This design was run with a modified .lib file in place of the original IHP SG13G2 PDK's. Gate delays, capacitances and power were changed (see the excerpt below), so these are not the results of the original IHP SG13G2. The PDK's .lef, .gds and wire RC files are unchanged.

## config.mk

```make
export PLATFORM = ihp-sg13g2
export DESIGN_NAME = muldiv_unit
export DESIGN_NICKNAME = d
export VERILOG_FILES = /design/src/rtl/muldiv_unit.sv
export SDC_FILE = /design/constraint.sdc
export NUM_CORES = 1
export LEC_CHECK = 0
export ABC_AREA = 1
export BUFFER_PORTS_ARGS = -buffer_cell sg13g2_buf_2
export CAP_MARGIN = 20
export CORE_MARGIN = 17
export CORE_UTILIZATION = 50
export CTS_CLUSTER_DIAMETER = 150
export CTS_CLUSTER_SIZE = 6
export DETAILED_ROUTE_END_ITERATION = 10
export GPL_ROUTABILITY_DRIVEN = 0
export LIB_FILES = /design/modified/sg13g2_stdcell_typ_1p20V_25C.lib
export PLACE_DENSITY = 0.75
export SETUP_SLACK_MARGIN = 0.2
export SYNTH_ARGS = -nofsm -noshare
export SYNTH_HDL_FRONTEND = slang
export SYNTH_SLANG_ARGS = --single-unit
export TNS_END_PERCENT = 1
```

## constraint.sdc

```tcl
create_clock -name clk -period 1.6 [get_ports clk]
set_input_delay 0.08 -clock clk [delete_from_list [all_inputs] [get_ports clk]]
set_output_delay 0.08 -clock clk [all_outputs]
set_load 0.01 [all_outputs]
```

## src/rtl/muldiv_unit.sv

```systemverilog
`default_nettype none
// ============================================================================
// Module      : muldiv_unit
// Description : Iterative HI/LO multiply/divide unit for a MIPS-style pipeline.
//               MULT/MULTU use radix-2 shift-add, DIV/DIVU use a restoring
//               divider. Both run on operand magnitudes for exactly WIDTH
//               iterations, with sign correction applied at write-back.
//               MTHI/MTLO write HI/LO directly while the unit is idle.
//               MFHI/MFLO are read combinationally through rd_data.
// Ports       : clk, resetn (async, active-low)
//               op, funct, valid, cancel, rs_data, rt_data  - instruction in
//               rd_data                                     - MFHI/MFLO result
//               hi, lo                                      - architectural HI/LO
//               stall, busy, done                           - pipeline handshake
// Revision    : 1.0 - initial release
// ============================================================================
module muldiv_unit #(
    parameter int WIDTH = 32,
    parameter int CNT_W = $clog2(WIDTH) + 1
) (
    input  logic             clk,
    input  logic             resetn,
    input  logic [5:0]       op,
    input  logic [5:0]       funct,
    input  logic             valid,
    input  logic             cancel,
    input  logic [WIDTH-1:0] rs_data,
    input  logic [WIDTH-1:0] rt_data,
    output logic [WIDTH-1:0] rd_data,
    output logic [WIDTH-1:0] hi,
    output logic [WIDTH-1:0] lo,
    output logic             stall,
    output logic             busy,
    output logic             done
);

    localparam logic [5:0] FUNCT_MFHI  = 6'b010000;
    localparam logic [5:0] FUNCT_MTHI  = 6'b010001;
    localparam logic [5:0] FUNCT_MFLO  = 6'b010010;
    localparam logic [5:0] FUNCT_MTLO  = 6'b010011;
    localparam logic [5:0] FUNCT_MULT  = 6'b011000;
    localparam logic [5:0] FUNCT_MULTU = 6'b011001;
    localparam logic [5:0] FUNCT_DIV   = 6'b011010;
    localparam logic [5:0] FUNCT_DIVU  = 6'b011011;

    typedef enum logic [1:0] {
        IDLE = 2'd0,
        CALC = 2'd1,
        DONE = 2'd2
    } state_t;

    state_t state;
    state_t next_state;

    // ---------------- decode ----------------
    logic is_special, is_mul, is_div, is_md, is_mthi, is_mtlo, signed_op;
    assign is_special = valid && (op == 6'b000000);
    assign is_mul     = is_special && ((funct == FUNCT_MULT) || (funct == FUNCT_MULTU));
    assign is_div     = is_special && ((funct == FUNCT_DIV)  || (funct == FUNCT_DIVU));
    assign is_md      = is_mul || is_div;
    assign is_mthi    = is_special && (funct == FUNCT_MTHI);
    assign is_mtlo    = is_special && (funct == FUNCT_MTLO);
    // The signed variants are the even funct codes.
    assign signed_op  = ~funct[0];

    always_comb begin
        rd_data = '0;
        if (is_special && (funct == FUNCT_MFHI)) rd_data = hi;
        if (is_special && (funct == FUNCT_MFLO)) rd_data = lo;
    end

    // ---------------- operand magnitudes at acceptance ----------------
    logic             rs_neg, rt_neg;
    logic [WIDTH-1:0] rs_mag, rt_mag;
    assign rs_neg = signed_op && rs_data[WIDTH-1];
    assign rt_neg = signed_op && rt_data[WIDTH-1];
    assign rs_mag = rs_neg ? (~rs_data + 1'b1) : rs_data;
    assign rt_mag = rt_neg ? (~rt_data + 1'b1) : rt_data;

    // ---------------- latched operation context ----------------
    logic             md_div;     // 1: divide, 0: multiply
    logic             neg_res;    // negate product / quotient
    logic             neg_rem;    // negate remainder (dividend sign)
    logic             div_zero;
    logic [WIDTH-1:0] rs_hold;    // raw dividend, returned in HI on divide-by-zero
    logic [WIDTH-1:0] opnd;       // multiplicand or divisor magnitude
    logic [WIDTH-1:0] acc_hi;     // partial product high half / partial remainder
    logic [WIDTH-1:0] acc_lo;     // multiplier bits / dividend bits -> quotient
    logic [CNT_W-1:0] cnt;

    // ---------------- one iteration step ----------------
    logic [WIDTH:0]   mul_sum;
    logic [WIDTH-1:0] mul_hi_n, mul_lo_n;
    logic [WIDTH:0]   div_shift;
    logic             div_ge;
    logic [WIDTH-1:0] div_diff, div_hi_n, div_lo_n;
    logic [WIDTH-1:0] step_hi, step_lo;

    assign mul_sum   = {1'b0, acc_hi} + (acc_lo[0] ? {1'b0, opnd} : '0);
    assign mul_hi_n  = mul_sum[WIDTH:1];
    assign mul_lo_n  = {mul_sum[0], acc_lo[WIDTH-1:1]};

    // The partial remainder is always below the divisor, so after a
    // successful subtract the difference fits in WIDTH bits.
    assign div_shift = {acc_hi, acc_lo[WIDTH-1]};
    assign div_ge    = (div_shift >= {1'b0, opnd});
    assign div_diff  = div_shift[WIDTH-1:0] - opnd;
    assign div_hi_n  = div_ge ? div_diff : div_shift[WIDTH-1:0];
    assign div_lo_n  = {acc_lo[WIDTH-2:0], div_ge};

    assign step_hi   = md_div ? div_hi_n : mul_hi_n;
    assign step_lo   = md_div ? div_lo_n : mul_lo_n;

    // ---------------- sign-corrected result ----------------
    // Most-negative / -1 needs no special path: |MIN| / 1 = MIN, and
    // negating MIN yields MIN again, with a zero remainder.
    logic [2*WIDTH-1:0] prod, prod_fix;
    logic [WIDTH-1:0]   res_hi, res_lo;
    assign prod     = {step_hi, step_lo};
    assign prod_fix = neg_res ? (~prod + 1'b1) : prod;

    always_comb begin
        res_hi = prod_fix[2*WIDTH-1:WIDTH];
        res_lo = prod_fix[WIDTH-1:0];
        if (md_div) begin
            res_lo = neg_res ? (~step_lo + 1'b1) : step_lo;
            res_hi = neg_rem ? (~step_hi + 1'b1) : step_hi;
            if (div_zero) begin
                res_lo = '1;
                res_hi = rs_hold;
            end
        end
    end

    logic calc_last;
    assign calc_last = (cnt == CNT_W'(WIDTH - 1));

    // ---------------- FSM ----------------
    always_ff @(posedge clk or negedge resetn) begin
        if (!resetn) state <= IDLE;
        else         state <= next_state;
    end

    always_comb begin
        next_state = state;
        stall      = 1'b0;
        busy       = 1'b0;
        done       = 1'b0;
        case (state)
            IDLE: begin
                if (is_md && !cancel) begin
                    next_state = CALC;
                    stall      = 1'b1;
                end
            end
            CALC: begin
                stall = 1'b1;
                busy  = 1'b1;
                if (cancel)         next_state = IDLE;
                else if (calc_last) next_state = DONE;
            end
            DONE: begin
                busy       = 1'b1;
                done       = 1'b1;
                next_state = IDLE;
            end
            default: next_state = IDLE;
        endcase
    end

    // ---------------- datapath ----------------
    always_ff @(posedge clk or negedge resetn) begin
        if (!resetn) begin
            hi       <= '0;
            lo       <= '0;
            md_div   <= 1'b0;
            neg_res  <= 1'b0;
            neg_rem  <= 1'b0;
            div_zero <= 1'b0;
            rs_hold  <= '0;
            opnd     <= '0;
            acc_hi   <= '0;
            acc_lo   <= '0;
            cnt      <= '0;
        end else begin
            case (state)
                IDLE: begin
                    cnt <= '0;
                    if (!cancel) begin
                        if (is_md) begin
                            md_div   <= is_div;
                            neg_res  <= rs_neg ^ rt_neg;
                            neg_rem  <= rs_neg;
                            div_zero <= (rt_data == '0);
                            rs_hold  <= rs_data;
                            acc_hi   <= '0;
                            opnd     <= is_div ? rt_mag : rs_mag;
                            acc_lo   <= is_div ? rs_mag : rt_mag;
                        end
                        if (is_mthi) hi <= rs_data;
                        if (is_mtlo) lo <= rs_data;
                    end
                end
                CALC: begin
                    if (!cancel) begin
                        acc_hi <= step_hi;
                        acc_lo <= step_lo;
                        cnt    <= cnt + 1'b1;
                        if (calc_last) begin
                            hi <= res_hi;
                            lo <= res_lo;
                        end
                    end
                end
                default: ;
            endcase
        end
    end

endmodule
`default_nettype wire
```

## ihp-sg13g2_excerpts/config.mk

```make
# Some lines of ihp-sg13g2/config.mk
# The design's config.mk overrides what is set with ?=.
export DONT_USE_CELLS += \
sg13g2_lgcp_1 \
sg13g2_sighold \
sg13g2_slgcp_1 \
sg13g2_dfrbp_2
export IO_PLACER_V ?= Metal2
export IO_PLACER_H ?= Metal3
export CORE_MARGIN ?= 17.5
export PLACE_DENSITY ?= 0.65
export MIN_ROUTING_LAYER    ?= Metal2
export MAX_ROUTING_LAYER    ?= Metal5
```

## ihp-sg13g2_excerpts/tech.lef

```lef
# Some lines of ihp-sg13g2/lef/sg13g2_tech.lef
LAYER Metal2
  TYPE ROUTING ;
  DIRECTION VERTICAL ;
  PITCH 0.48 ;
  WIDTH 0.20 ;
END Metal2
LAYER Metal3
  TYPE ROUTING ;
  DIRECTION HORIZONTAL ;
  PITCH 0.42 ;
  WIDTH 0.20 ;
END Metal3
LAYER Metal4
  TYPE ROUTING ;
  DIRECTION VERTICAL ;
  PITCH 0.48 ;
  WIDTH 0.20 ;
END Metal4
LAYER Metal5
  TYPE ROUTING ;
  DIRECTION HORIZONTAL ;
  PITCH 0.42 ;
  WIDTH 0.20 ;
END Metal5
# Some lines of ihp-sg13g2/lef/sg13g2_stdcell.lef
SITE CoreSite
  CLASS CORE ;
  SIZE 0.48 BY 3.78 ;
END CoreSite
```

## ihp-sg13g2_excerpts/setRC.tcl

```tcl
# Some lines of ihp-sg13g2/setRC.tcl
# Resistance in kohm and capacitance in pF, per um of wire. Final timing uses extracted values instead.
set_layer_rc -layer Metal2 -resistance 2.53519E-03 -capacitance 1.69121E-04
set_layer_rc -layer Metal3 -resistance 1.54329E-03 -capacitance 1.82832E-04
set_layer_rc -layer Metal4 -resistance 6.31424E-04 -capacitance 1.66454E-04
set_layer_rc -layer Metal5 -resistance 6.84051E-04 -capacitance 8.57431E-05
set_wire_rc -signal -resistance 2.07259E-03 -capacitance 1.73072E-04
set_wire_rc -clock -resistance 2.48603E-03 -capacitance 1.44812E-04
```

## ihp-sg13g2_excerpts/modified/cells.lib

```liberty
/* modified .lib: these are not the original PDK's values */
/* An excerpt, not the whole library; the values are the modified ones that the flow read. It holds,
   for a selection of cell families, the type with the most instances after synthesis of the first
   run. Some cells of the worst setup path after synthesis of the first run are included. Some of
   that path's arcs have their delay table, with only the index points near the path's slews and
   loads. Where several tables fit an arc's edges, the slowest sets its delay; tables that set no
   delay on this path are left out. Further tables are examples, with their first few index points
   only. Other cells, attributes and tables are omitted. */
/* /design/modified/sg13g2_stdcell_typ_1p20V_25C.lib (modified) */
library (sg13g2_stdcell_typ_1p20V_25C) {
  delay_model : table_lookup;
  capacitive_load_unit (1,pf);
  leakage_power_unit : "1pW";
  time_unit : "1ns";
  voltage_unit : "1V";
  input_threshold_pct_fall : 50;
  input_threshold_pct_rise : 50;
  nom_voltage : 1.2;
  output_threshold_pct_fall : 50;
  output_threshold_pct_rise : 50;
  slew_lower_threshold_pct_fall : 20;
  slew_lower_threshold_pct_rise : 20;
  slew_upper_threshold_pct_fall : 80;
  slew_upper_threshold_pct_rise : 80;
  power_lut_template (POWER_7x7ds1) {
    variable_1 : input_transition_time;
    variable_2 : total_output_net_capacitance;
  }
  lu_table_template (TIMING_DELAY_7x7ds1) {
    variable_1 : input_net_transition;
    variable_2 : total_output_net_capacitance;
  }
  power_lut_template (passive_POWER_7x1ds1) {
    variable_1 : input_transition_time;
  }
  cell (sg13g2_a21oi_1) {
    area : 9.072;
    cell_leakage_power : 154.544;
    pin (Y) {
      direction : "output";
      function : "!((A1*A2)+B1)";
      timing () {
        related_pin : "A1";
        timing_sense : negative_unate;
        timing_type : combinational;
        cell_rise (TIMING_DELAY_7x7ds1) {
          index_1 ("0.0186, 0.0966");
          index_2 ("0.001, 0.0234");
          values ( \
            "0.032368, 0.123305", \
            "0.050127, 0.145702" \
          );
        }
      }
    }
    pin (A1) {
      direction : "input";
      capacitance : 0.00259197;
      rise_capacitance : 0.00256789;
      fall_capacitance : 0.00261605;
    }
    pin (A2) {
      direction : "input";
      capacitance : 0.00262256;
      rise_capacitance : 0.00266241;
      fall_capacitance : 0.00258272;
    }
    pin (B1) {
      direction : "input";
      capacitance : 0.00247533;
      rise_capacitance : 0.00253597;
      fall_capacitance : 0.0024147;
    }
  }
  cell (sg13g2_and2_1) {
    area : 9.072;
    cell_leakage_power : 377.051;
    pin (X) {
      direction : "output";
      function : "(A*B)";
      timing () {
        related_pin : "A";
        timing_sense : positive_unate;
        timing_type : combinational;
        cell_rise (TIMING_DELAY_7x7ds1) {
          index_1 ("0.0186, 0.0966, 0.174");
          index_2 ("0.001, 0.0234, 0.039");
          values ( \
            "0.052375, 0.106715, 0.14124", \
            "0.0778049, 0.132914, 0.167379", \
            "0.0944927, 0.150254, 0.184898" \
          );
        }
      }
    }
    pin (A) {
      direction : "input";
      capacitance : 0.00190692;
      rise_capacitance : 0.00190828;
      fall_capacitance : 0.00190556;
    }
    pin (B) {
      direction : "input";
      capacitance : 0.00190209;
      rise_capacitance : 0.00194212;
      fall_capacitance : 0.00186206;
    }
  }
  cell (sg13g2_buf_1) {
    area : 7.2576;
    cell_leakage_power : 163.269;
    pin (X) {
      direction : "output";
      function : "A";
    }
    pin (A) {
      direction : "input";
      capacitance : 0.00185598;
      rise_capacitance : 0.00188004;
      fall_capacitance : 0.00183192;
    }
  }
  cell (sg13g2_buf_16) {
    area : 45.36;
    pin (X) {
      direction : "output";
      function : "A";
      timing () {
        related_pin : "A";
        timing_sense : positive_unate;
        timing_type : combinational;
        cell_fall (TIMING_DELAY_7x7ds1) {
          index_1 ("0.0186, 0.0966");
          index_2 ("0.001, 0.3744");
          values ( \
            "0.0422923, 0.0868052", \
            "0.0671052, 0.112485" \
          );
        }
      }
    }
    pin (A) {
      direction : "input";
      capacitance : 0.0139809;
      rise_capacitance : 0.0142154;
      fall_capacitance : 0.0137465;
    }
  }
  cell (sg13g2_dfrbpq_1) {
    area : 48.9888;
    cell_leakage_power : 689.197;
    pin (Q) {
      direction : "output";
      function : "IQ";
      timing () {
        related_pin : "CLK";
        timing_sense : non_unate;
        timing_type : rising_edge;
        cell_fall (TIMING_DELAY_7x7ds1) {
          index_1 ("0.0186, 0.0966, 0.174");
          index_2 ("0.001, 0.0234");
          values ( \
            "0.100285, 0.135927", \
            "0.124731, 0.160454", \
            "0.141165, 0.17687" \
          );
        }
      }
    }
    pin (CLK) {
      direction : "input";
      capacitance : 0.00235423;
      rise_capacitance : 0.00252395;
      fall_capacitance : 0.00215622;
      internal_power () {
        rise_power (passive_POWER_7x1ds1) {
          index_1 ("0.0186, 0.0966");
          values ( \
            "0.00872697, 0.0084218" \
          );
        }
      }
    }
    pin (D) {
      direction : "input";
      capacitance : 0.00120668;
      rise_capacitance : 0.0011981;
      fall_capacitance : 0.00121526;
    }
    pin (RESET_B) {
      direction : "input";
      capacitance : 0.00432366;
      rise_capacitance : 0.0043321;
      fall_capacitance : 0.00431662;
    }
    ff (IQ,IQN) {
      clear : "RESET_B'";
      clocked_on : "CLK";
      next_state : "D";
    }
  }
  cell (sg13g2_inv_1) {
    area : 5.4432;
    cell_leakage_power : 131.677;
    pin (Y) {
      direction : "output";
      function : "!(A)";
    }
    pin (A) {
      direction : "input";
      capacitance : 0.00286745;
      rise_capacitance : 0.0029192;
      fall_capacitance : 0.00281571;
    }
  }
  cell (sg13g2_inv_4) {
    area : 10.8864;
    pin (Y) {
      direction : "output";
      function : "!(A)";
      timing () {
        related_pin : "A";
        timing_sense : negative_unate;
        timing_type : combinational;
        cell_rise (TIMING_DELAY_7x7ds1) {
          index_1 ("0.0186, 0.0966");
          index_2 ("0.001, 0.0936, 0.156");
          values ( \
            "0.0110286, 0.0557103, 0.0843586", \
            "0.0205036, 0.0837038, 0.113461" \
          );
        }
      }
    }
    pin (A) {
      direction : "input";
      capacitance : 0.0112211;
      rise_capacitance : 0.0114223;
      fall_capacitance : 0.0110198;
    }
  }
  cell (sg13g2_mux2_1) {
    area : 18.144;
    cell_leakage_power : 561.653;
    pin (X) {
      direction : "output";
      function : "(!S*A0)+(S*A1)";
      timing () {
        related_pin : "A0";
        timing_sense : positive_unate;
        timing_type : combinational;
        cell_rise (TIMING_DELAY_7x7ds1) {
          index_1 ("0.0186, 0.0966, 0.174");
          index_2 ("0.001, 0.0234, 0.039");
          values ( \
            "0.0552114, 0.104564, 0.135585", \
            "0.0800298, 0.129615, 0.160704", \
            "0.0969185, 0.147128, 0.178316" \
          );
        }
      }
    }
    pin (A0) {
      direction : "input";
      capacitance : 0.00186297;
      rise_capacitance : 0.00189142;
      fall_capacitance : 0.00183451;
    }
    pin (A1) {
      direction : "input";
      capacitance : 0.00193269;
      rise_capacitance : 0.00196102;
      fall_capacitance : 0.00190435;
    }
    pin (S) {
      direction : "input";
      capacitance : 0.00338371;
      rise_capacitance : 0.00341472;
      fall_capacitance : 0.0033527;
    }
  }
  cell (sg13g2_nand2_1) {
    area : 7.2576;
    cell_leakage_power : 104.807;
    pin (Y) {
      direction : "output";
      function : "!(A*B)";
      internal_power () {
        related_pin : "B";
        rise_power (POWER_7x7ds1) {
          index_1 ("0.0186, 0.0966");
          index_2 ("0.001, 0.0234");
          values ( \
            "0.00203324, 0.00218702", \
            "0.00187423, 0.00204513" \
          );
        }
      }
    }
    pin (A) {
      direction : "input";
      capacitance : 0.00210673;
      rise_capacitance : 0.00213718;
      fall_capacitance : 0.00207628;
    }
    pin (B) {
      direction : "input";
      capacitance : 0.00217403;
      rise_capacitance : 0.0022601;
      fall_capacitance : 0.00208795;
    }
  }
  cell (sg13g2_nand2_2) {
    area : 10.8864;
    pin (Y) {
      direction : "output";
      function : "!(A*B)";
      timing () {
        related_pin : "A";
        timing_sense : negative_unate;
        timing_type : combinational;
        cell_fall (TIMING_DELAY_7x7ds1) {
          index_1 ("0.0186, 0.0966, 0.174");
          index_2 ("0.001, 0.0468");
          values ( \
            "0.0174882, 0.0809468", \
            "0.0306584, 0.107028", \
            "0.0380894, 0.129681" \
          );
        }
      }
    }
    pin (A) {
      direction : "input";
      capacitance : 0.00408188;
      rise_capacitance : 0.00414948;
      fall_capacitance : 0.00401429;
    }
    pin (B) {
      direction : "input";
      capacitance : 0.00417058;
      rise_capacitance : 0.00434519;
      fall_capacitance : 0.00399598;
    }
  }
  cell (sg13g2_nor2_1) {
    area : 7.2576;
    cell_leakage_power : 156.725;
    pin (Y) {
      direction : "output";
      function : "!(A+B)";
    }
    pin (A) {
      direction : "input";
      capacitance : 0.00279743;
      rise_capacitance : 0.00277121;
      fall_capacitance : 0.00282365;
    }
    pin (B) {
      direction : "input";
      capacitance : 0.00268554;
      rise_capacitance : 0.00275335;
      fall_capacitance : 0.00261771;
    }
  }
  cell (sg13g2_nor2_2) {
    area : 10.8864;
    pin (Y) {
      direction : "output";
      function : "!(A+B)";
      timing () {
        related_pin : "B";
        timing_sense : negative_unate;
        timing_type : combinational;
        cell_fall (TIMING_DELAY_7x7ds1) {
          index_1 ("0.0186, 0.0966, 0.174");
          index_2 ("0.001, 0.0234");
          values ( \
            "0.0140275, 0.0338034", \
            "0.0274296, 0.0618054", \
            "0.0344931, 0.0801334" \
          );
        }
      }
    }
    pin (A) {
      direction : "input";
      capacitance : 0.00533905;
      rise_capacitance : 0.00529699;
      fall_capacitance : 0.00538112;
    }
    pin (B) {
      direction : "input";
      capacitance : 0.00515597;
      rise_capacitance : 0.00529103;
      fall_capacitance : 0.00502091;
    }
  }
  cell (sg13g2_o21ai_1) {
    area : 9.072;
    cell_leakage_power : 314.067;
    pin (Y) {
      direction : "output";
      function : "!((A1+A2)*B1)";
      timing () {
        related_pin : "A2";
        timing_sense : negative_unate;
        timing_type : combinational;
        cell_rise (TIMING_DELAY_7x7ds1) {
          index_1 ("0.0186, 0.0966");
          index_2 ("0.001, 0.0234");
          values ( \
            "0.0315813, 0.116837", \
            "0.0474646, 0.136076" \
          );
        }
      }
      internal_power () {
        related_pin : "B1";
        rise_power (POWER_7x7ds1) {
          index_1 ("0.0186, 0.0966, 0.174");
          index_2 ("0.001, 0.0234");
          values ( \
            "0.0012946, 0.00168719", \
            "0.00117737, 0.00150676", \
            "0.00129071, 0.00139619" \
          );
        }
      }
    }
    pin (A1) {
      direction : "input";
      capacitance : 0.00273096;
      rise_capacitance : 0.00280599;
      fall_capacitance : 0.00265593;
    }
    pin (A2) {
      direction : "input";
      capacitance : 0.00270589;
      rise_capacitance : 0.00285731;
      fall_capacitance : 0.00255446;
    }
    pin (B1) {
      direction : "input";
      capacitance : 0.0025998;
      rise_capacitance : 0.00267269;
      fall_capacitance : 0.00252691;
    }
  }
  cell (sg13g2_or2_1) {
    area : 9.072;
    cell_leakage_power : 143.619;
    pin (X) {
      direction : "output";
      function : "(A+B)";
      timing () {
        related_pin : "A";
        timing_sense : positive_unate;
        timing_type : combinational;
        cell_rise (TIMING_DELAY_7x7ds1) {
          index_1 ("0.0186, 0.0966");
          index_2 ("0.001, 0.0234");
          values ( \
            "0.0450934, 0.0978728", \
            "0.0748243, 0.128022" \
          );
        }
      }
    }
    pin (A) {
      direction : "input";
      capacitance : 0.00251812;
      rise_capacitance : 0.00250849;
      fall_capacitance : 0.00252775;
    }
    pin (B) {
      direction : "input";
      capacitance : 0.00234306;
      rise_capacitance : 0.00239594;
      fall_capacitance : 0.00229018;
    }
  }
  cell (sg13g2_xnor2_1) {
    area : 14.5152;
    cell_leakage_power : 422.644;
    pin (Y) {
      direction : "output";
      function : "!(A^B)";
      timing () {
        related_pin : "B";
        timing_sense : positive_unate;
        timing_type : combinational;
        when : "A";
        cell_fall (TIMING_DELAY_7x7ds1) {
          index_1 ("0.0186, 0.0966");
          index_2 ("0.001, 0.0234");
          values ( \
            "0.0431639, 0.097914", \
            "0.0623748, 0.118573" \
          );
        }
      }
    }
    pin (A) {
      direction : "input";
      capacitance : 0.00567801;
      rise_capacitance : 0.00571153;
      fall_capacitance : 0.00564449;
    }
    pin (B) {
      direction : "input";
      capacitance : 0.00513919;
      rise_capacitance : 0.00516071;
      fall_capacitance : 0.00511768;
    }
  }
}
```

Results with the modified .lib:
; ---- Word-level counts from Yosys, hierarchy flattened
; Index checks and enable logic that the tools add are counted.
[totals]
reg_bits = 204
in_bits = 80
out_inout_bits = 99
wordCells = 118
[classes]
addsub = 8
magnitude_cmp = 1
n_eq_ne = 19
mux = 45
n_bitwise = 8
n_reduce_logical = 25
[op_table]
columns = op, n
row1 = $mux 32, 30
row2 = $pmux 32 s2, 4
row3 = $add 32x1->32 const B, 4
row4 = $not 32->32, 4
row5 = $add 64x1->64 const B, 1
row6 = $mux 64, 1
row7 = $not 64->64, 1
row8 = $eq 6x5->1 const B, 9
row9 = $add 32x32->33, 1
row10 = $ge 33x32->1, 1
row11 = $logic_not 32->1, 1
row12 = $sub 32x32->32, 1
row13 = $ne 2x2->1 const B, 7
row14 = $pmux 6 s2, 1
row15 = $logic_and 1x1->1, 10
row16 = $reduce_and 5->1, 2
row17 = $add 6x1->6 const B, 1
row18 = $logic_not 6->1, 1
row19 = $mux 2, 3
row20 = $mux 6, 1
row21 = $pmux 2 s2, 1
row22 = $reduce_and 2->1, 2
row23 = $reduce_and 4->1, 1
row24 = $logic_or 1x1->1, 3
row25 = other kinds (12), 15

; ---- Depth between registers and ports, before layout
; Gate-level depths: netlist of the first run.
[depth]
word_depth = 11
depth_mapped = 53
ltp_nobuf = 48

; ---- Worst setup path after synthesis of the first run
; Ideal clock, no wire load.
[synth_timing]
path_kind = register to register
from = register opnd[0]
to = register hi[23]
setup_ns = 0.076
arrival_ns = 1.705
t_required_ns = 1.524
path_slack_ns = -0.181
stages_incl_launch_ff = 53
path_buffers = 7
synth_period_minus_slack_ns = 1.781
cell_sequence = dfrbpq_1 buf_16 inv_4 nor2_2 o21ai_1 nand2_2 nand2_2 nand2_2 nand2_2 nand3_1 nand2_2 nand3_1 nand2_2 nand3_1 nand2_2 nand2_2 nand2_2 nand2_2 [... 17 more ...] buf_16 nand2_2 nand3_1 buf_4 nor2_2 nand2_2 nor2_2 buf_8 nand2_2 buf_8 o21ai_1 buf_2 o21ai_1 xnor2_1 a21oi_1 o21ai_1 nand2_1 a21oi_2
[synth_via]
elab_chain_cells = 11
word_cells_on_any_way = 18
cone_classes = add/sub (4) / order compare (1) / mux (11) / bitwise (2)
[synth_lines]
columns = element, line
row1 = start: declaration, 86  ; logic [WIDTH-1:0] opnd;
row2 = start signal: assignment, 197  ; opnd <= is_div ? rt_mag : rs_mag;
row3 = $mux 32 (tied with other cells), 99  ; assign mul_sum = {1'b0, acc_hi} + (acc_lo[0] ? {1'b0, opnd} : '0);
row4 = $add 32x32->33 or $mux 32 (tied branches), "99, 108"
row5 = $mux 32, 111  ; assign step_hi = md_div ? div_hi_n : mul_hi_n;
row6 = $not 32->32, 127  ; res_hi = neg_rem ? (~step_hi + 1'b1) : step_hi;
row7 = $add 32x1->32, 127
row8 = $mux 32, 127
row9 = $mux 32, 128  ; if (div_zero) begin
row10 = $mux 32 *, 125  ; if (md_div) begin
row11 = $mux 32 *, 209  ; if (calc_last) begin
row12 = $mux 32 *, 205  ; if (!cancel) begin
row13 = $pmux 32 s2 *, 186  ; case (state)
row14 = end signal: assignment, 200  ; if (is_mthi) hi <= rs_data;
row15 = end signal: assignment, 210  ; hi <= res_hi;
row16 = end: declaration, 30  ; output logic [WIDTH-1:0] hi,
; Mark *: on every way between the ends. The rest lies on a longest branch, timed or not. The select of a mux whose other input is x is not followed.
; A chain may end at the register's enable or synchronous reset.

; ---- Worst setup path in the final report of the first run
[layout_timing]
from = register opnd[1]
to = register hi[16]
; Same word-level chain as after synthesis.

; ---- The excerpt's cells in the synthesized netlist of the first run
[synth_cell_usage]
columns = cell_type, n, area_um2
row1 = nand2_1, 627, 4550.5
row2 = inv_1, 414, 2253.5
row3 = o21ai_1, 358, 3247.8
row4 = dfrbpq_1, 204, 9993.7
row5 = buf_1, 175, 1270.1
row6 = nor2_1, 150, 1088.6
row7 = a21oi_1, 103, 934.4
row8 = xnor2_1, 91, 1320.9
row9 = nand2_2, 88, 958.0
row10 = mux2_1, 33, 598.8
row11 = nor2_2, 28, 304.8
row12 = and2_1, 7, 63.5
row13 = or2_1, 4, 36.3
row14 = buf_16, 2, 90.7
row15 = inv_4, 2, 21.8
row16 = other types (21), 674, 7036.8
row17 = total, 2960, 33770.2

; ---- Cell delays on the worst setup path before layout of the first run
; Ideal clock, no wire load.
[synth_launch]
path_kind = register to register
launch_clock_arrival_ns = 0.0000
[synth_arcs]
columns = cell_type, pins, edge_in_out, input_slew_ns, load_cap_pF, arc_delay_ns, t_out_ns
row1 = dfrbpq_1, CLK -> Q, rise -> fall, 0.0000, 0.0138, 0.1147, 0.1147
row2 = buf_16, A -> X, fall -> fall, 0.0332, 0.0192, 0.0491, 0.1638
row3 = inv_4, A -> Y, fall -> rise, 0.0135, 0.0053, 0.0124, 0.1762
row4 = nor2_2, B -> Y, rise -> fall, 0.0082, 0.0073, 0.0173, 0.1935
row5 = o21ai_1, A1 -> Y, fall -> rise, 0.0193, 0.0066, 0.0572, 0.2507
row6 = nand2_2, A -> Y, rise -> fall, 0.0543, 0.0062, 0.0313, 0.2820
row7 = nand2_2, A -> Y, fall -> rise, 0.0235, 0.0093, 0.0214, 0.3034
row8 = nand2_2, A -> Y, rise -> fall, 0.0206, 0.0061, 0.0249, 0.3283
row9 = nand2_2, A -> Y, fall -> rise, 0.0196, 0.0043, 0.0160, 0.3444
row10 = nand3_1, A -> Y, rise -> fall, 0.0131, 0.0061, 0.0459, 0.3903
row11 = nand2_2, A -> Y, fall -> rise, 0.0471, 0.0043, 0.0205, 0.4108
row12 = nand3_1, A -> Y, rise -> fall, 0.0155, 0.0061, 0.0465, 0.4573
row13 = [... 29 more ...], --, --, --, --, --, --
row14 = nor2_2, B -> Y, fall -> rise, 0.0261, 0.0071, 0.0370, 1.3094
row15 = buf_8, A -> X, rise -> rise, 0.0348, 0.0212, 0.0480, 1.3574
row16 = nand2_2, A -> Y, rise -> fall, 0.0166, 0.0069, 0.0253, 1.3827
row17 = buf_8, A -> X, fall -> fall, 0.0216, 0.0175, 0.0471, 1.4298
row18 = o21ai_1, A2 -> Y, fall -> rise, 0.0149, 0.0022, 0.0353, 1.4651
row19 = buf_2, A -> X, rise -> rise, 0.0333, 0.0126, 0.0543, 1.5194
row20 = o21ai_1, B1 -> Y, rise -> fall, 0.0255, 0.0051, 0.0271, 1.5464
row21 = xnor2_1, B -> Y, fall -> fall, 0.0286, 0.0026, 0.0496, 1.5960
row22 = a21oi_1, A1 -> Y, fall -> rise, 0.0228, 0.0027, 0.0401, 1.6361
row23 = o21ai_1, B1 -> Y, rise -> fall, 0.0361, 0.0021, 0.0216, 1.6577
row24 = nand2_1, A -> Y, fall -> rise, 0.0188, 0.0050, 0.0215, 1.6792
row25 = a21oi_2, A1 -> Y, rise -> fall, 0.0213, 0.0012, 0.0259, 1.7051
[synth_capture]
arrival_ns = 1.7051
t_required_ns = 1.5237
path_slack_ns = -0.1814

Results with the modified .lib:
==> flow_summary.json, run 1 <==
{
  "outcome": "complete, but fails checks",
  "violations": "negative setup slack",
  "hold_viol": 0,
  "num_antenna_cells": 0,
  "cp_data_required_time_ps": 1710,
  "grt-ovfl-total": 0,
  "port-buffer-count": 178,
  "regArea_um2": 10000,
  "synth_commonest_cells": "627 x nand2_1, 414 x inv_1, 358 x o21ai_1",
  "syn_inst": 2960,
  "synth_flop_cell": "dfrbpq_1",
  "ios": 179,
  "final_net_count": 3818,
  "die_w_um": 293.9,
  "yosysMostFrequentCell": "nand2_1",
  "synth_nets": 3040,
  "core_area_um2": 66620,
  "grt_pass1_vias": 22236,
  "p_leak_nw": 3136,
  "vdd_drop_max_v": 0.01215,
  "busiest_layer": "Metal2",
  "holdCritStartpoint": "rs_data[21]",
  "r2r-start": "opnd[1]",
  "syn-cell-area_um2": 33770,
  "drv_fanout": 0,
  "vias": 23803,
  "drive_above_1_share": 0.1506,
  "place_hpwl_um": 86700,
  "slew_headroom": 0.8368,
  "area_growth_pct": 23.37,
  "period_share": 1.392,
  "ys_seq_elements": 204,
  "via_per_inst": 6.356,
  "setup_ws_ps": -627.0,
  "crit_path_top_delay_cell": "dfrbpq_2",
  "num_tap_cells": 0,
  "hold_class": "input port to register",
  "period_needed_ps": 2227,
  "r2r_cells": 44,
  "synth_top_area_cell": "dfrbpq_1",
  "metal3_usage": 0.2424,
  "rsz0062_at_grt": "true",
  "cp_slowest_stage_delay_ps": 120,
  "worst_slew_pin_slew_ps": 409.2,
  "yosysWarnings": 1,
  "startpoint_type": "register",
  "cts_root_buffer": "buf_8",
  "clk_latency_ps": 190,
  "rows": 68,
  "numCtsBuffers": 43,
  "antenna_left": 0,
  "cp_max_fo": 6,
  "fill_cells": 3575,
  "drt_iter0_markers": 2354,
  "fin_setup_tns_ps": -26240,
  "cts.clk_slew.worst_paths_ps": 20,
  "critPathKind": "register to register",
  "wire_per_inst_um": 28.40,
  "finClkSkew_ps": 8.627,
  "drt_drc_violations_left": 0,
  "worstReg2RegEnd": "hi[16]",
  "grt_usage": 0.1567,
  "hold_depth": 3,
  "grt.metal4_usage": 0.03124,
  "synthDistinctLibCells": 36,
  "setup_viol": 79,
  "clock.fmax_mhz": 449.0,
  "maxCapViolCount": 0,
  "drt-pass1-iter-count": 7,
  "crit_top_cell": "buf_1",
  "grt_max_degree": 9,
  "yosys-top-cells-area": "dfrbpq_1 30%, nand2_1 13%, o21ai_1 9.6%",
  "h-tree-depth": 3,
  "rrSetupSlack_ps": -630,
  "multiInputGateArea_um2": 19410,
  "dp_worst_setup_slack_ps": -452.1,
  "power_mw": 12.54,
  "synth_top_area_share": 0.2959,
  "whs_endpoint": "rs_hold[21]",
  "totalWireLength_um": 106300,
  "die_h_um": 293.9,
  "synth_seq_area_share": 0.2959,
  "syn_area_per_cell_um2": 11.41,
  "arrival_ps": 2340,
  "worstSetupEndpointType": "register",
  "initial_core_util": 0.5069,
  "grt_util_metal2": 0.3677,
  "antenna_found_initial": 0,
  "cts_tree": "done",
  "maxSlewViolCount": 0,
  "power_density_nw_per_um2": 301.0,
  "dieArea_um2": 86370,
  "clock_sinks": 204,
  "clk_path_buf_depth": 3,
  "grt_pass1_wl_um": 157700
}
## metrics by stage
stage / area, µm² / hold WS, ps / instances / util
after detailed placement: 38370 / 167.6 / 3608 / 0.5760
after floorplan: 33770 / 143.1 / 2960 / -
final: 41660 / 33.80 / 3745 / 0.6254
after global routing: 41660 / 21.20 / 3745 / 0.6254
after global placement: 38370 / 165.5 / 3608 / 0.5760
after CTS: 41300 / 16.04 / 3738 / 0.6199
## layout make-up
| cell class | instances | share of cell area |
|---|---|---|
| repair buffers | 982 | 0.1888 |
| clock buffers | 52 | 0.04917 |
| multi-input cells | 2086 | 0.4657 |
| inverters | 421 | 0.05626 |
| flip-flops and latches | 204 | 0.2400 |
## how the worst max path moves through the flow
stage          startpoint  endpoint  depth (start not counted)
5_1_grt           opnd[1]    hi[21]                         44
2_1_floorplan     opnd[0]    hi[23]                         52
3_5_place_dp      opnd[1]    hi[20]                         47
6_report          opnd[1]    hi[16]                         44
3_3_place_gp      opnd[1]    hi[20]                         47
4_1_cts           opnd[1]    hi[14]                         46
## state kept, by name (all words and copies together), names as in the netlist, 2 cells and up
signal	count
hi	32
acc_hi	32
lo	32
acc_lo	32
opnd	32
rs_hold	32
state	2
cnt	6
## worst max-delay path, delay by kind of cell (launching register included)
| kind | cells | cell delay (ps) |
|---|---|---|
| XOR/XNOR | 1 | 30 |
| flip-flops | 1 | 120 |
| AND/OR/NAND/NOR | 16 | 770 |
| buffers and inverters | 24 | 1050 |
| AO/OA/AOI/OAI | 3 | 180 |
## layout by cell type, fill, tap and decap left out, drive strengths merged
| master | instances |
|---|---|
| nand3 | 246 |
| mux2 | 33 |
| nor4 | 2 |
| a22oi | 33 |
| a21oi | 112 |
| xor2 | 9 |
| nand4 | 74 |
| nand2 | 715 |
| or3 | 3 |
| and2 | 7 |
| nor3 | 41 |
| a221oi | 2 |
| nor2 | 178 |
| a21o | 22 |
| xnor2 | 91 |
| nor2b | 61 |
| nand3b | 27 |
| nand2b | 68 |
| dfrbpq | 204 |
| buf | 1034 |
| o21ai | 358 |
| inv | 421 |
| or2 | 4 |
## cell families (layout without fill, tap and decap cells)
logic type	Yosys count	after routing	synth area share
AO/OA/AOI/OAI	527	527	0.1474
XOR/XNOR	100	100	0.04298
buffers and inverters	670	1455	0.1378
flip-flops	204	204	0.2959
multiplexers	33	33	0.01773
AND/OR/NAND/NOR	1426	1426	0.3581
## where the power goes
part	internal [mW]	switching, mW
Combinational	0.791	1.21
Clock	3.33	1.69
Sequential	5.44	0.0841
## metal layers
layer / routed length [µm] / share of wire
Metal2: 46910 / 0.44
Metal3: 45590 / 0.43
Metal4: 13510 / 0.13
Metal5: 338 / 0.0032
## timing repair
| action | 4_1_cts | 5_1_grt |
|---|---|---|
| hold buffers | 0 | 0 |
| resized for setup | 76 | 78 |
| pin swaps | 53 | 52 |
| setup buffers | 78 | 7 |
| setup endpoints to repair | 114 | 120 |
Note: power is estimated with default switching activity, not from simulation.
==> run 2: changes to the inputs <==
- BUFFER_PORTS_ARGS: -buffer_cell sg13g2_buf_2 -> default
- DONT_BUFFER_PORTS: default -> 1
- PLACE_DENSITY: 0.75 -> 0.71
Results with the modified .lib:
==> run 2 against run 1 <==
Compared with the run above:
- the flow finishes with violations (negative hold slack, negative setup slack)
- largest cell class unchanged
- first-iteration DRC count fell by 14%
- via count decreased by 3.4%
- power down 1.5%
- global-route usage is essentially flat
==> flow_summary.json, run 2 (same netlist as run 1, synthesis figures left out) <==
{
  "outcome": "complete, but fails checks",
  "violations": "negative hold slack, negative setup slack",
  "grt_util_metal2": 0.3688,
  "metal3_usage": 0.2489,
  "drt-pass1-iter-count": 5,
  "r2r_cells": 43,
  "wire_per_inst_um": 29.58,
  "hold_class": "input port to async pin",
  "h-tree-depth": 3,
  "cp_slowest_stage_delay_ps": 120,
  "crit_buf_inv": 28,
  "antenna_found_initial": 0,
  "drive_above_1_share": 0.1137,
  "dieArea_um2": 86370,
  "die_w_um": 293.9,
  "ios": 179,
  "initial_core_util": 0.5069,
  "vias": 22989,
  "numCtsBuffers": 43,
  "drt_iter0_markers": 2023,
  "placed_area_um2": 36470,
  "grt-ovfl-total": 0,
  "clk_path_buf_depth": 3,
  "worst_hold_slack_ps": -7.146,
  "fill_cells": 3712,
  "worstReg2RegEnd": "hi[29]",
  "cp_data_required_time_ps": 1710,
  "cts_tree": "done",
  "place_inst": 3388,
  "place_hpwl_um": 83450,
  "crit_path_top_delay_cell": "dfrbpq_2",
  "drt_drc_violations_left": 0,
  "dp_worst_setup_slack_ps": -445.1,
  "core_area_um2": 66620,
  "clock.fmax_mhz": 454.2,
  "rrSetupSlack_ps": -600,
  "period_needed_ps": 2202,
  "arrival_ps": 2310,
  "clk_latency_ps": 190,
  "worst_slew_pin_slew_ps": 410.6,
  "path_delay_family": "buffers and inverters",
  "crit_top_cell": "buf_1",
  "num_tap_cells": 0,
  "grt_max_degree": 205,
  "setup_ws_ps": -601.7,
  "antenna_left": 0,
  "final_area_um2": 40420,
  "maxCapViolCount": 0,
  "cts_root_buffer": "buf_8",
  "clock_sinks": 204,
  "cp_max_fo": 3,
  "power_density_nw_per_um2": 305.8,
  "grt_pass1_wl_um": 156400,
  "cts.clk_slew.worst_paths_ps": 20,
  "finClkSkew_ps": 6.973,
  "worstSetupEndpointType": "register",
  "grt_usage": 0.1562,
  "via_per_inst": 6.414,
  "period_share": 1.376,
  "setup_viol": 76,
  "maxSlewViolCount": 0,
  "mostFrequentLayoutCells": "678 x buf_1, 584 x nand2_1, 407 x inv_1",
  "vdd_drop_max_v": 0.01152,
  "drv_fanout": 0,
  "final_net_count": 3652,
  "rsz0062_at_grt": "true",
  "port-buffer-count": 0,
  "totalWireLength_um": 106000,
  "hold_viol": 3,
  "area_growth_pct": 19.68,
  "grt.metal4_usage": 0.01900,
  "final_common_cell": "buf_1",
  "fin_cells": 3584,
  "slew_headroom": 0.8362,
  "critPathKind": "register to register",
  "p_leak_nw": 3224,
  "rows": 68,
  "startpoint_type": "register",
  "die_h_um": 293.9,
  "grt_pass1_vias": 21496,
  "busiest_layer": "Metal2",
  "r2r-start": "opnd[1]"
}
[run 2: changes by cell type in the layout (fill, tap and decap cells not counted), sizes merged]
cell and delta:
dlygate4sd3 +30, buf -196, antennanp +5
[run 2: layout make-up]
type                            count  area (µm²)  share of cell area
Multi-Input combinational cell   2086       19440              0.4809
Inverter                          421        2335             0.05778
Antenna cell                        5       27.22           0.0006734
Timing Repair Buffer              816        6563              0.1624
Sequential cell                   204       10010              0.2476
Clock buffer                       52        2048             0.05068
[run 2: timing repair]
action,CTS,global route
hold endpoints to repair,31,0
hold buffers,30,0
resized for setup,57,103
endpoints found under the setup margin,110,122
setup buffers,104,5
pin swaps,44,55
[run 2: report_power, final]
part	switching (mW)	internal, mW
combinational	1.03	0.732
sequential	0.114	5.44
clock	1.71	3.33
total	2.86	9.50
[run 2: routing by layer]
metal / up-vias / wire [µm]
Metal1: 10806 / -
Metal3: 1570 / 46240
Metal5: - / 569
Metal2: 10567 / 47520
Metal4: 46 / 11680
[run 2: worst max path at each step]
stage / to / depth (start not counted) / from
5_1_grt: hi[29] / 43 / opnd[0]
3_3_place_gp: hi[31] / 48 / opnd[1]
4_1_cts: hi[29] / 47 / opnd[0]
3_5_place_dp: hi[11] / 47 / opnd[1]
6_report: hi[29] / 43 / opnd[1]
2_1_floorplan: hi[23] / 52 / opnd[0]
[run 2: worst reg2reg max path: cells and delay by family, from the launching register on]
family,cells,stage delay (ps)
simple gates,12,650
flops,1,120
compound gates,3,170
buf+inv,28,1170
[run 2: metrics by stage]
| step | setup TNS [ps] | hold WS (ps) | total power, mW | util |
|---|---|---|---|---|
| finish | -25610 | -7.146 | 12.36 | 0.6066 |
| global route | -38300 | 1.103 | 12.68 | 0.6062 |
| CTS | -15380 | 0.03386 | 12.18 | 0.5999 |
| detailed placement | -20270 | 158.6 | 7.115 | 0.5474 |
| global placement | -15710 | 153.1 | 7.078 | 0.5474 |
| floorplan | -3260 | 143.1 | 6.560 | - |
